==> src/rtl/main_control_fsm.sv <==
// Multicycle MIPS main control unit: Moore FSM that sequences fetch, decode,
// execute, memory and write-back, driving every datapath strobe and mux select.
// Memory phases stall on mem_ready; unknown opcodes raise a sticky error flag.
module main_control_fsm (
   input  logic       clk,
   input  logic       reset,
   input  logic [5:0] opcode,
   input  logic       mem_ready,
   output logic       mem_read,
   output logic       mem_write,
   output logic       iord,
   output logic       ir_write,
   output logic       pc_write,
   output logic       branch,
   output logic [1:0] pc_src,
   output logic       alu_src_a,
   output logic [1:0] alu_src_b,
   output logic [1:0] alu_op,
   output logic       reg_dst,
   output logic       mem_to_reg,
   output logic       reg_write,
   output logic       instr_done,
   output logic       illegal_op,
   output logic [3:0] state
);

   localparam logic [5:0] OP_RTYPE = 6'b000000;
   localparam logic [5:0] OP_LW    = 6'b100011;
   localparam logic [5:0] OP_SW    = 6'b101011;
   localparam logic [5:0] OP_BEQ   = 6'b000100;
   localparam logic [5:0] OP_ADDI  = 6'b001000;
   localparam logic [5:0] OP_J     = 6'b000010;

   typedef enum logic [3:0] {
      S_RST   = 4'd0,
      FETCH   = 4'd1,
      DECODE  = 4'd2,
      MEMADR  = 4'd3,
      MEMRD   = 4'd4,
      MEMWB   = 4'd5,
      MEMWR   = 4'd6,
      EXECUTE = 4'd7,
      ALUWB   = 4'd8,
      BRANCH  = 4'd9,
      ADDIEX  = 4'd10,
      ADDIWB  = 4'd11,
      JUMP    = 4'd12
   } state_t;

   state_t state_q, state_d;
   logic   illegal_q, illegal_d;

   // State register and sticky illegal-opcode flag, cleared only by reset.
   always_ff @(posedge clk) begin
      // NOTE: non-blocking assignments so every flop samples pre-edge values.
      if (reset) begin
         state_q   <= S_RST;
         illegal_q <= 1'b0;
      end else begin
         state_q   <= state_d;
         illegal_q <= illegal_d;
      end
   end

   // Next-state logic and Moore outputs (mem_ready-qualified strobes only).
   always_comb begin
      // NOTE: every output gets a default first so no case path infers a latch.
      state_d    = state_q;
      illegal_d  = illegal_q;
      mem_read   = 1'b0;
      mem_write  = 1'b0;
      iord       = 1'b0;
      ir_write   = 1'b0;
      pc_write   = 1'b0;
      branch     = 1'b0;
      pc_src     = 2'b00;
      alu_src_a  = 1'b0;
      alu_src_b  = 2'b00;
      alu_op     = 2'b00;
      reg_dst    = 1'b0;
      mem_to_reg = 1'b0;
      reg_write  = 1'b0;
      instr_done = 1'b0;

      case (state_q)
         S_RST: state_d = FETCH;
         FETCH: begin
            mem_read  = 1'b1;
            alu_src_b = 2'b01;
            ir_write  = mem_ready;
            pc_write  = mem_ready;
            if (mem_ready) state_d = DECODE;
         end
         DECODE: begin
            alu_src_b = 2'b11;
            case (opcode)
               OP_RTYPE:      state_d = EXECUTE;
               OP_LW, OP_SW:  state_d = MEMADR;
               OP_BEQ:        state_d = BRANCH;
               OP_ADDI:       state_d = ADDIEX;
               OP_J:          state_d = JUMP;
               default: begin
                  state_d   = FETCH;
                  illegal_d = 1'b1;
               end
            endcase
         end
         MEMADR: begin
            alu_src_a = 1'b1;
            alu_src_b = 2'b10;
            state_d   = (opcode == OP_SW) ? MEMWR : MEMRD;
         end
         MEMRD: begin
            mem_read = 1'b1;
            iord     = 1'b1;
            if (mem_ready) state_d = MEMWB;
         end
         MEMWB: begin
            mem_to_reg = 1'b1;
            reg_write  = 1'b1;
            instr_done = 1'b1;
            state_d    = FETCH;
         end
         MEMWR: begin
            mem_write  = 1'b1;
            iord       = 1'b1;
            instr_done = mem_ready;
            if (mem_ready) state_d = FETCH;
         end
         EXECUTE: begin
            alu_src_a = 1'b1;
            alu_op    = 2'b10;
            state_d   = ALUWB;
         end
         ALUWB: begin
            reg_dst    = 1'b1;
            reg_write  = 1'b1;
            instr_done = 1'b1;
            state_d    = FETCH;
         end
         BRANCH: begin
            alu_src_a  = 1'b1;
            alu_op     = 2'b01;
            pc_src     = 2'b01;
            branch     = 1'b1;
            instr_done = 1'b1;
            state_d    = FETCH;
         end
         ADDIEX: begin
            alu_src_a = 1'b1;
            alu_src_b = 2'b10;
            state_d   = ADDIWB;
         end
         ADDIWB: begin
            reg_write  = 1'b1;
            instr_done = 1'b1;
            state_d    = FETCH;
         end
         JUMP: begin
            pc_src     = 2'b10;
            pc_write   = 1'b1;
            instr_done = 1'b1;
            state_d    = FETCH;
         end
         // Unused codes 13-15 recover to FETCH.
         default: state_d = FETCH;
      endcase
   end

   assign state      = state_q;
   assign illegal_op = illegal_q;

endmodule

==> config.mk <==
export PLATFORM = asap7
export DESIGN_NAME = main_control_fsm
export DESIGN_NICKNAME = d
export VERILOG_FILES = /design/src/rtl/main_control_fsm.sv
export SDC_FILE = /design/constraint.sdc
export NUM_CORES = 1
export LEC_CHECK = 0
export BUFFER_PORTS_ARGS = -buffer_cell BUFx3_ASAP7_75t_R
export CAP_MARGIN = 20
export CORE_UTILIZATION = 45
export CORNER = WC
export DETAILED_ROUTE_END_ITERATION = 6
export PLACE_DENSITY = 0.74
export RECOVER_POWER = 100
export SLEW_MARGIN = 20
export SYNTH_ARGS = -nofsm -noshare
export SYNTH_HDL_FRONTEND = slang
export SYNTH_SLANG_ARGS = --single-unit
==> constraint.sdc <==
# times in ps, capacitances in fF
create_clock -name clk -period 370 [get_ports clk]
set_input_delay 18.5 -clock clk [delete_from_list [all_inputs] [get_ports clk]]
set_output_delay 18.5 -clock clk [all_outputs]
set_load 1 [all_outputs]
==> results.json, run 1 <==
{
  "status": "finished, final reports clean",
  "finalNetCount": 135,
  "place_area_sq_um": 13.5,
  "startpoint": "state[0]$_SDFFE_PP0P_",
  "m4WireLength_um": 29,
  "async_reset_ff_frac": 0,
  "gp_congestion": 0.489,
  "grt_max_degree": 13,
  "grt_pass1_wl_um": 411,
  "synth_xor_area_frac": 0.0476,
  "fin_area_sq_um": 13.8,
  "port-buffer-count": 30,
  "drtAntennaViolNets": 0,
  "drv_slew": 0,
  "cp-endpoint": "alu_src_a",
  "syn-cell-area_sq_um": 10.4,
  "cp.required_ps": 352,
  "min_period_over_period": 0.975,
  "worstPathArrival_ps": 342,
  "synth_warnings": 1,
  "synthToLayoutAreaGrowth_pct": 32.6,
  "drt-m2-wl_um": 82,
  "cp_max_fo": 12,
  "crit_path_end_kind": "output pin",
  "hold_path_class": "input port to register",
  "p_comb_frac": 0.606,
  "synth_compound_area_frac": 0.307,
  "worstReg2RegStart": "state[0]$_SDFFE_PP0P_",
  "p_switching_uw": 28.8,
  "p_int_uw": 48.8,
  "worst_pin_slew_ps": 68.4,
  "yosysMostFrequentCell": "AND2x2",
  "ios": 31,
  "critical_path_class": "register to output pin",
  "firstDrtPassIters": 4,
  "p_clk_frac": 0.175,
  "drcViolationCount": 0,
  "hpwlAfterDp_um": 207,
  "numCtsBuffers": 3,
  "m3_wirelength_um": 124,
  "synth_seq_area_share": 0.140,
  "row_count": 17,
  "overflow": 0,
  "via_count": 985,
  "synth_fa_ha_area_frac": 0,
  "cts_tree": "done",
  "coreArea_sq_um": 21.8,
  "cts.clk_slew.worst_paths_ps": 19,
  "first_global_vias": 954,
  "start_util": 0.477,
  "clock_latency_ps": 52,
  "power_frac_seq": 0.219,
  "synth_comb_area_leader": "simple AND/OR/NAND/NOR gates",
  "track_usage": 0.0704,
  "fmaxAchievable_ghz": 2.77,
  "diodes": 0,
  "r2r_slack_ps": 51,
  "reg2reg_to": "state[1]$_SDFFE_PP0P_",
  "whs_ps": 10.1,
  "setup_viol": 0,
  "drt_wl_total_um": 251,
  "synth-simple-area-share": 0.359,
  "maxCapViolations": 0,
  "start_kind": "register",
  "tns_ps": 0,
  "cts_num_sinks": 5,
  "vdd_ir_drop_max_mv": 2.47,
  "synth.distinct_cells": 33,
  "wl_per_cell_um": 1.58,
  "netlist.top_cell.by_area": "DFFHQNx1",
  "powerDensity_mw_per_mm2": 5630,
  "yosys_most_used_dff": "DFFHQNx1",
  "period_needed_ps": 361,
  "slew_headroom": 0.786,
  "die_area_sq_um": 46.4,
  "postSynthCellCount": 92,
  "ys_ff_latch": 5,
  "via_per_inst": 6.19,
  "avgSynthCellArea_sq_um": 0.113,
  "drt_iter0_markers": 31,
  "synth_top_area_frac": 0.140,
  "rsz0062_at_grt": "no",
  "cts_buffer_depth": 2,
  "leakage_nw": 205,
  "die_w_um": 6.81,
  "netlist_top_cells_area": "DFFHQNx1 (14%), AND2x2 (9.2%), AND3x1 (8.4%)",
  "swShare": 0.370,
  "htreeDepth": 1,
  "fin_worst_skew_ps": 2.60,
  "reg2reg_depth": 5,
  "drive_gt1_frac": 0.592,
  "netlist_top_cells_count": "AND2x2 (11), AND3x1 (10), AO21x1 (7), BUFx2 (6), OA21x2 (6)",
  "syn_nets": 101,
  "hold_violations": 0,
  "cts_root_buf": "BUFx2",
  "fp.dieH_um": 6.81
}
## how the worst min path moves through the flow
stage	cells after the start	to	startpoint	slack, ps
6_report	3	state[2]$_SDFFE_PP0P_	reset	10
3_5_place_dp	2	state[2]$_SDFFE_PP0P_	reset	45
2_1_floorplan	1	state[2]$_SDFFE_PP0P_	reset	12
4_1_cts	3	state[2]$_SDFFE_PP0P_	reset	10
5_1_grt	3	state[2]$_SDFFE_PP0P_	reset	11
3_3_place_gp	2	state[2]$_SDFFE_PP0P_	reset	45
## placed cells by master (no fill, tap or decap)
master    count
BUFx2        23
BUFx3        19
AND2x2       11
AND3x1       10
AO21x1        7
OA21x2        6
OA211x2       5
DFFHQNx1      5
OR3x1         4
OR4x1         4
INVx2         3
INVx1         3
NOR2x1        3
XOR2x2        2
AOI22x1       2
NAND2x1       2
INVx8         1
AO221x1       1
OR2x2         1
XNOR2x1       1
OR5x1         1
AOI221x1      1
NAND3x1       1
OR4x2         1
OAI21x1       1
AND4x1        1
AOI211x1      1
AO32x1        1
AND5x1        1
AOI21x1       1
OA31x2        1
BUFx6f        1
## state kept, by name, indices dropped and copies added, names as in the netlist
signal / flops
illegal_op: 1
state: 4
## timing repair
| item | CTS | global route |
|---|---|---|
| resized for setup | 0 | 1 |
| setup endpoints to repair | 1 | 3 |
| hold endpoints to repair | 2 | 0 |
| setup buffers | 1 | 1 |
| pin swaps | 0 | 0 |
| hold buffers | 1 | 0 |
## stage by stage
stage                     total power [mW]  worst slack (ps)  std cells  utilization
after floorplan                     0.0522              59.3         92            -
after global placement              0.0644              53.8        152        0.617
after detailed placement            0.0648              49.2        152        0.617
after CTS                           0.0786              1.58        158        0.637
after global routing                0.0806             0.893        159        0.633
final                               0.0777              9.10        159        0.633
## worst max-delay path, cell delays in order, from the launching register on
cell	delay, ps
DFFHQNx1	85
BUFx2	60
OR3x1	50
AO21x1	42
NAND2x1	24
BUFx3	28
## power by group through the flow
| stage | Sequential, mW | Clock [mW] | Combinational, mW |
|---|---|---|---|
| after global placement | 0.0178 | 0 | 0.0466 |
| final | 0.0170 | 0.0136 | 0.0471 |
| after detailed placement | 0.0179 | 0 | 0.0469 |
| after global routing | 0.0171 | 0.0142 | 0.0493 |
| after floorplan | 0.0176 | 0 | 0.0346 |
| after CTS | 0.0170 | 0.0136 | 0.0480 |
## area by class of cell
class	instances	area (sq um)
tap	34	0.991
sequential	5	1.46
multi-input combinational	70	7.42
timing repair buffer	39	3.19
inverter	7	0.452
clock buffer	4	0.292
fill	134	8.00
## kinds of logic after synthesis
group | count (synthesis)
simple gates | 40
flops | 5
buf+inv | 17
xor+xnor | 3
compound gates | 27
## layer usage
metal / GRT usage / vias up / share of wire
M2: 0.140 / 496 / 0.33
M1: - / 397 / -
M7: 0 / - / 0
M4: 0.0248 / 18 / 0.12
M6: 0 / 0 / 0
M3: 0.151 / 74 / 0.49
M5: 0.0263 / 0 / 0.056
Power figures use the tool's default switching activity.
==> run 2, diff against run 1 <==
Settings changed: ABC_AREA set to 1, CORE_MARGIN set to 2, PLACE_DENSITY 0.74 to 0.75.
==> results.json, run 2 <==
{
  "cts_root_buf": "BUFx2",
  "numCtsBuffers": 3,
  "synthToLayoutAreaGrowth_pct": 56.1,
  "cp.required_ps": 352,
  "whs_ps": 1.10,
  "start_kind": "register",
  "netlist.top_cell.by_area": "NOR2x1",
  "drt_iter0_markers": 14,
  "status": "finished with violations",
  "m4WireLength_um": 19,
  "clock_latency_ps": 53,
  "synth.distinct_cells": 23,
  "rsz0062_at_grt": "yes",
  "synth_seq_area_share": 0.143,
  "overflow": 0,
  "die_area_sq_um": 76.7,
  "cp_max_fo": 4,
  "synth_warnings": 1,
  "m3_wirelength_um": 143,
  "yosysMostFrequentCell": "INVx1",
  "diodes": 0,
  "largest_reg_flops": 4,
  "worst_pin_slew_ps": 90.1,
  "hpwlAfterDp_um": 224,
  "grt.m3_usage": 0.0996,
  "slew_headroom": 0.718,
  "finalNetCount": 162,
  "netlist_top_cells_count": "INVx1 (19), NOR2x1 (17), NAND2x1 (14), AND2x2 (7), OAI21x1 (7)",
  "syn_nets": 111,
  "setup_ws_ps": -4.73,
  "drt_wl_total_um": 265,
  "m2_usage": 0.0733,
  "violations": "negative setup slack",
  "drv_slew": 0,
  "slowest_delay_ps": 111,
  "syn-cell-area_sq_um": 10.2,
  "total_power_uw": 174,
  "maxCapViolations": 0,
  "vdd_ir_drop_max_mv": 6.22,
  "grt_max_degree": 7,
  "yosys_most_used_dff": "DFFHQNx1",
  "start_util": 0.473,
  "row_count": 17,
  "hold_violations": 0,
  "drcViolationCount": 0,
  "gp_congestion": 0.491,
  "ys_ff_latch": 5,
  "period_needed_ps": 375,
  "htreeDepth": 1,
  "hold_path_class": "input port to register",
  "coreArea_sq_um": 21.6,
  "leakage_nw": 249,
  "via_count": 961,
  "setup_viol": 2,
  "crit_path_top_delay_cell": "DFFHQNx2",
  "avgSynthCellArea_sq_um": 0.0999,
  "crit_path_end_kind": "output pin",
  "path_cells": "BUFx6f -> NAND2x2 -> NOR2x1 -> OR4x1 -> BUFx3",
  "port-buffer-count": 30,
  "grt-busiest-layer": "M3",
  "worstPathArrival_ps": 356,
  "cp_top_family": "simple AND/OR/NAND/NOR gates",
  "min_period_over_period": 1.01,
  "critical_path_class": "register to output pin",
  "async_reset_ff_frac": 0,
  "first_global_vias": 949,
  "cts_buffer_depth": 2,
  "die_w_um": 8.76,
  "netlist_top_cells_area": "NOR2x1 (15%), DFFHQNx1 (14%), NAND2x1 (12%)",
  "via_per_inst": 5.17,
  "grt_use_m4": 0.0148,
  "synth_top_area_frac": 0.146,
  "fillers": 111,
  "powerDensity_mw_per_mm2": 10900,
  "drive_gt1_frac": 0.513,
  "cts_tree": "done",
  "ios": 31,
  "crit_buf_inv": 2,
  "track_usage": 0.0431,
  "final_cells": 186,
  "fin_worst_skew_ps": 2.53,
  "drtAntennaViolNets": 0,
  "postSynthCellCount": 102,
  "layout_common_cells": "BUFx3 (32), BUFx2 (18), INVx1 (16), NOR2x1 (16), NAND2x1 (12)",
  "fmaxAchievable_ghz": 2.67,
  "place_inst": 166,
  "firstDrtPassIters": 3,
  "cts.clk_slew.worst_paths_ps": 20,
  "cts_num_sinks": 5,
  "fp.dieH_um": 8.76,
  "final_common_cell": "BUFx3",
  "drt-m2-wl_um": 91,
  "grt_pass1_wl_um": 435,
  "wl_per_cell_um": 1.42
}
run 2: changes by cell type after synthesis, moves of 6 or more:
cell,delta
NAND2x1,+12
AND3x1,-9
INVx1,+16
OAI21x1,+6
NOR2x1,+14
run 2: repair_timing:
| item | in CTS | in global routing |
|---|---|---|
| endpoints found under the hold margin | 2 | 0 |
| endpoints found under the setup margin | 8 | 6 |
| pin swaps | 2 | 4 |
| setup buffers | 9 | 6 |
| resized for setup | 7 | 11 |
| hold buffers | 1 | 0 |
run 2: final timing paths:
kind                                              start                       to  slack, ps  cells past startpoint
worst max register to register    state[1]$_SDFFE_PP0P_    state[1]$_SDFFE_PP0P_         10                      9
worst min-delay path                              reset  illegal_op$_SDFFE_PP0P_          1                      3
worst min register to register  illegal_op$_SDFFE_PP0P_  illegal_op$_SDFFE_PP0P_         77                      1
worst max-delay path              state[2]$_SDFFE_PP0P_                alu_src_a         -5                      5
run 2: where the power goes:
group / switching (mW) / internal, mW / leakage, nW / total, mW
Sequential: 0.00587 / 0.0220 / 14.6 / 0.0279
Combinational: 0.0660 / 0.0657 / 230 / 0.132
Clock: 0.00558 / 0.00842 / 3.77 / 0.0140
run 2: tightest hold or removal path: cells and delay by family:
kind / cells / cell delay (ps)
buf+inv: 2 / 44
compound gates: 1 / 11
run 2: layout make-up:
cell class	count	area, sq um	share of cell area
Multi-Input combinational cell	71	7.57	0.476
Sequential cell	5	1.49	0.0935
Timing Repair Buffer	50	4.40	0.277
Tap cell	34	0.991	0.0623
Clock buffer	4	0.292	0.0183
Inverter	22	1.17	0.0733
run 2: metal layers:
metal,share of wire,vias up
M2,0.34,480
M4,0.072,19
M7,0,-
M1,-,412
M5,0.045,0
M3,0.54,50
M6,0,0
run 2: cell families (layout without fill, tap and decap cells):
logic type,after synthesis,in the layout,share of synthesized area
simple gates,51,51,0.492
buf+inv,26,76,0.143
compound gates,20,20,0.222
flops,5,5,0.143
run 2: through the flow:
| stage | util | setup slack (ps) | TNS, ps | instance area (sq um) |
|---|---|---|---|---|
| floorplan | - | 38.4 | 0 | 10.2 |
| global route | 0.738 | -16.0 | -38.2 | 15.9 |
| global placement | 0.638 | 18.8 | 0 | 13.8 |
| CTS | 0.698 | -3.12 | -8.71 | 15.0 |
| finish | 0.738 | -4.73 | -8.38 | 15.9 |
| detailed placement | 0.638 | 13.5 | 0 | 13.8 |
==> run 3, diff against run 2 <==
Settings changed: CELL_PAD_IN_SITES_DETAIL_PLACEMENT set to 1, CELL_PAD_IN_SITES_GLOBAL_PLACEMENT set to 2, CORE_UTILIZATION 45 to 27, PLACE_DENSITY 0.75 to unset, PLACE_DENSITY_LB_ADDON set to 0.1.
==> results.json, run 3 (synthesized netlist as in run 2, its figures left out) <==
{
  "status": "finished with violations",
  "violations": "negative setup slack",
  "reg2reg_depth": 8,
  "r2r_slack_ps": 12,
  "hpwlAfterDp_um": 248,
  "numCtsBuffers": 3,
  "min_period_over_period": 1.01,
  "crit_path_end_kind": "output pin",
  "rsz0062_at_grt": "yes",
  "drt_wl_total_um": 299,
  "slew_headroom": 0.719,
  "clock_latency_ps": 52,
  "fp.dieH_um": 10.1,
  "grt_use_m4": 0.0117,
  "via_count": 951,
  "cts_tree": "done",
  "diodes": 0,
  "grt-busiest-layer": "M3",
  "drcViolationCount": 0,
  "gp_congestion": 0.484,
  "m3_wirelength_um": 165,
  "hold_violations": 0,
  "hold_path_class": "input port to register",
  "start_kind": "register",
  "hold_start": "reset",
  "cts_num_sinks": 5,
  "layout_common_cells": "BUFx3 (30), BUFx2 (19), INVx1 (15)",
  "ios": 31,
  "cts.clk_slew.worst_paths_ps": 19,
  "overflow": 0,
  "firstDrtPassIters": 2,
  "htreeDepth": 1,
  "reg2reg_to": "state[1]$_SDFFE_PP0P_",
  "powerDensity_mw_per_mm2": 11000,
  "multi_input_area_sq_um": 7.80,
  "row_count": 22,
  "largest_reg_flops": 4,
  "synthToLayoutAreaGrowth_pct": 60.4,
  "setup_viol": 2,
  "critical_path_class": "register to output pin",
  "finalNetCount": 161,
  "fillers": 265,
  "m2_usage": 0.0665,
  "coreArea_sq_um": 35.9,
  "worstReg2RegStart": "state[2]$_SDFFE_PP0P_",
  "period_needed_ps": 374,
  "wl_per_cell_um": 1.53,
  "whs_path_depth": 3,
  "grt_max_degree": 8,
  "drtAntennaViolNets": 0,
  "drive_gt1_frac": 0.543,
  "fmaxAchievable_ghz": 2.67,
  "vdd_ir_drop_max_mv": 2.68,
  "cp.required_ps": 352,
  "m4WireLength_um": 17,
  "total_power_uw": 179,
  "die_area_sq_um": 103,
  "worstPathArrival_ps": 356,
  "final_cells": 195,
  "grt.m3_usage": 0.0842,
  "track_usage": 0.0367,
  "maxCapViolations": 0,
  "die_w_um": 10.1,
  "final_common_cell": "BUFx3",
  "cts_root_buf": "BUFx2",
  "fin_worst_skew_ps": 2.38,
  "drt-m2-wl_um": 102,
  "leakage_nw": 248,
  "drt_iter0_markers": 5,
  "place_inst": 177,
  "cts_buffer_depth": 2,
  "setup_ws_ps": -4.22,
  "cp_max_fo": 7,
  "grt_pass1_wl_um": 487,
  "first_global_vias": 992,
  "regArea_sq_um": 1.49,
  "min_to": "illegal_op$_SDFFE_PP0P_",
  "start_util": 0.284,
  "drv_slew": 0,
  "worst_pin_slew_ps": 90.0,
  "via_per_inst": 4.88,
  "port-buffer-count": 30
}
==> run 3: cell count changes in the layout (fill, tap and decap cells not counted), sizes merged <==
cell  change
BUF       -1
==> run 3: metrics by stage <==
| step | TNS (ps) | util | worst slack, ps | cell area, sq um | hold slack (ps) |
|---|---|---|---|---|---|
| global placement | 0 | 0.393 | 15.5 | 14.1 | 37.3 |
| detailed placement | 0 | 0.393 | 16.9 | 14.1 | 38.0 |
| CTS | -10.0 | 0.441 | -5.28 | 15.8 | 1.75 |
| floorplan | 0 | - | 38.4 | 10.2 | 9.82 |
| global route | -49.7 | 0.455 | -16.4 | 16.3 | 0.587 |
| finish | -4.40 | 0.455 | -4.22 | 16.3 | 3.09 |
==> run 3: layout make-up <==
class	instances	share of cell area
Tap cell	44	0.0785
Timing Repair Buffer	49	0.263
Clock buffer	4	0.0178
Multi-Input combinational cell	71	0.477
Sequential cell	5	0.0910
Inverter	22	0.0723
==> run 3: worst max path at each step <==
stage                                startpoint                     to  slack, ps  depth (start not counted)
after floorplan           state[2]$_SDFFE_PP0P_  state[0]$_SDFFE_PP0P_         38                          5
after global placement    state[1]$_SDFFE_PP0P_              alu_src_a         15                          5
after detailed placement  state[1]$_SDFFE_PP0P_              alu_src_a         17                          5
after CTS                 state[2]$_SDFFE_PP0P_              alu_src_a         -5                          6
after global routing      state[3]$_SDFFE_PP0P_              alu_src_a        -16                          7
final                     state[1]$_SDFFE_PP0P_              alu_src_a         -4                          4
==> run 3: per-layer routing <==
layer | share of wire | vias to the layer above
M1 | - | 410
M2 | 0.34 | 486
M3 | 0.55 | 36
M5 | 0.047 | 0
M4 | 0.057 | 19
M7 | 0 | -
M6 | 0 | 0
==> run 3: timing repair <==
item,4_1_cts,5_1_grt
gates resized for setup,11,7
setup buffers,9,4
endpoints found under the hold margin,2,0
endpoints found under the setup margin,8,8
pin swaps,7,4
hold buffers,1,0
==> run 3: worst max-delay path, stage by stage (launching register included) <==
cell and delay [ps]:
DFFHQNx2 123, NAND2x2 49, NOR2x2 36, OR4x1 63
BUFx3 31
==> run 3: power by group <==
group	total, mW	internal [mW]	switching (mW)
Sequential	0.0296	0.0220	0.00756
Clock	0.0135	0.00841	0.00506
Combinational	0.136	0.0674	0.0686
Total	0.179	0.0979	0.0813
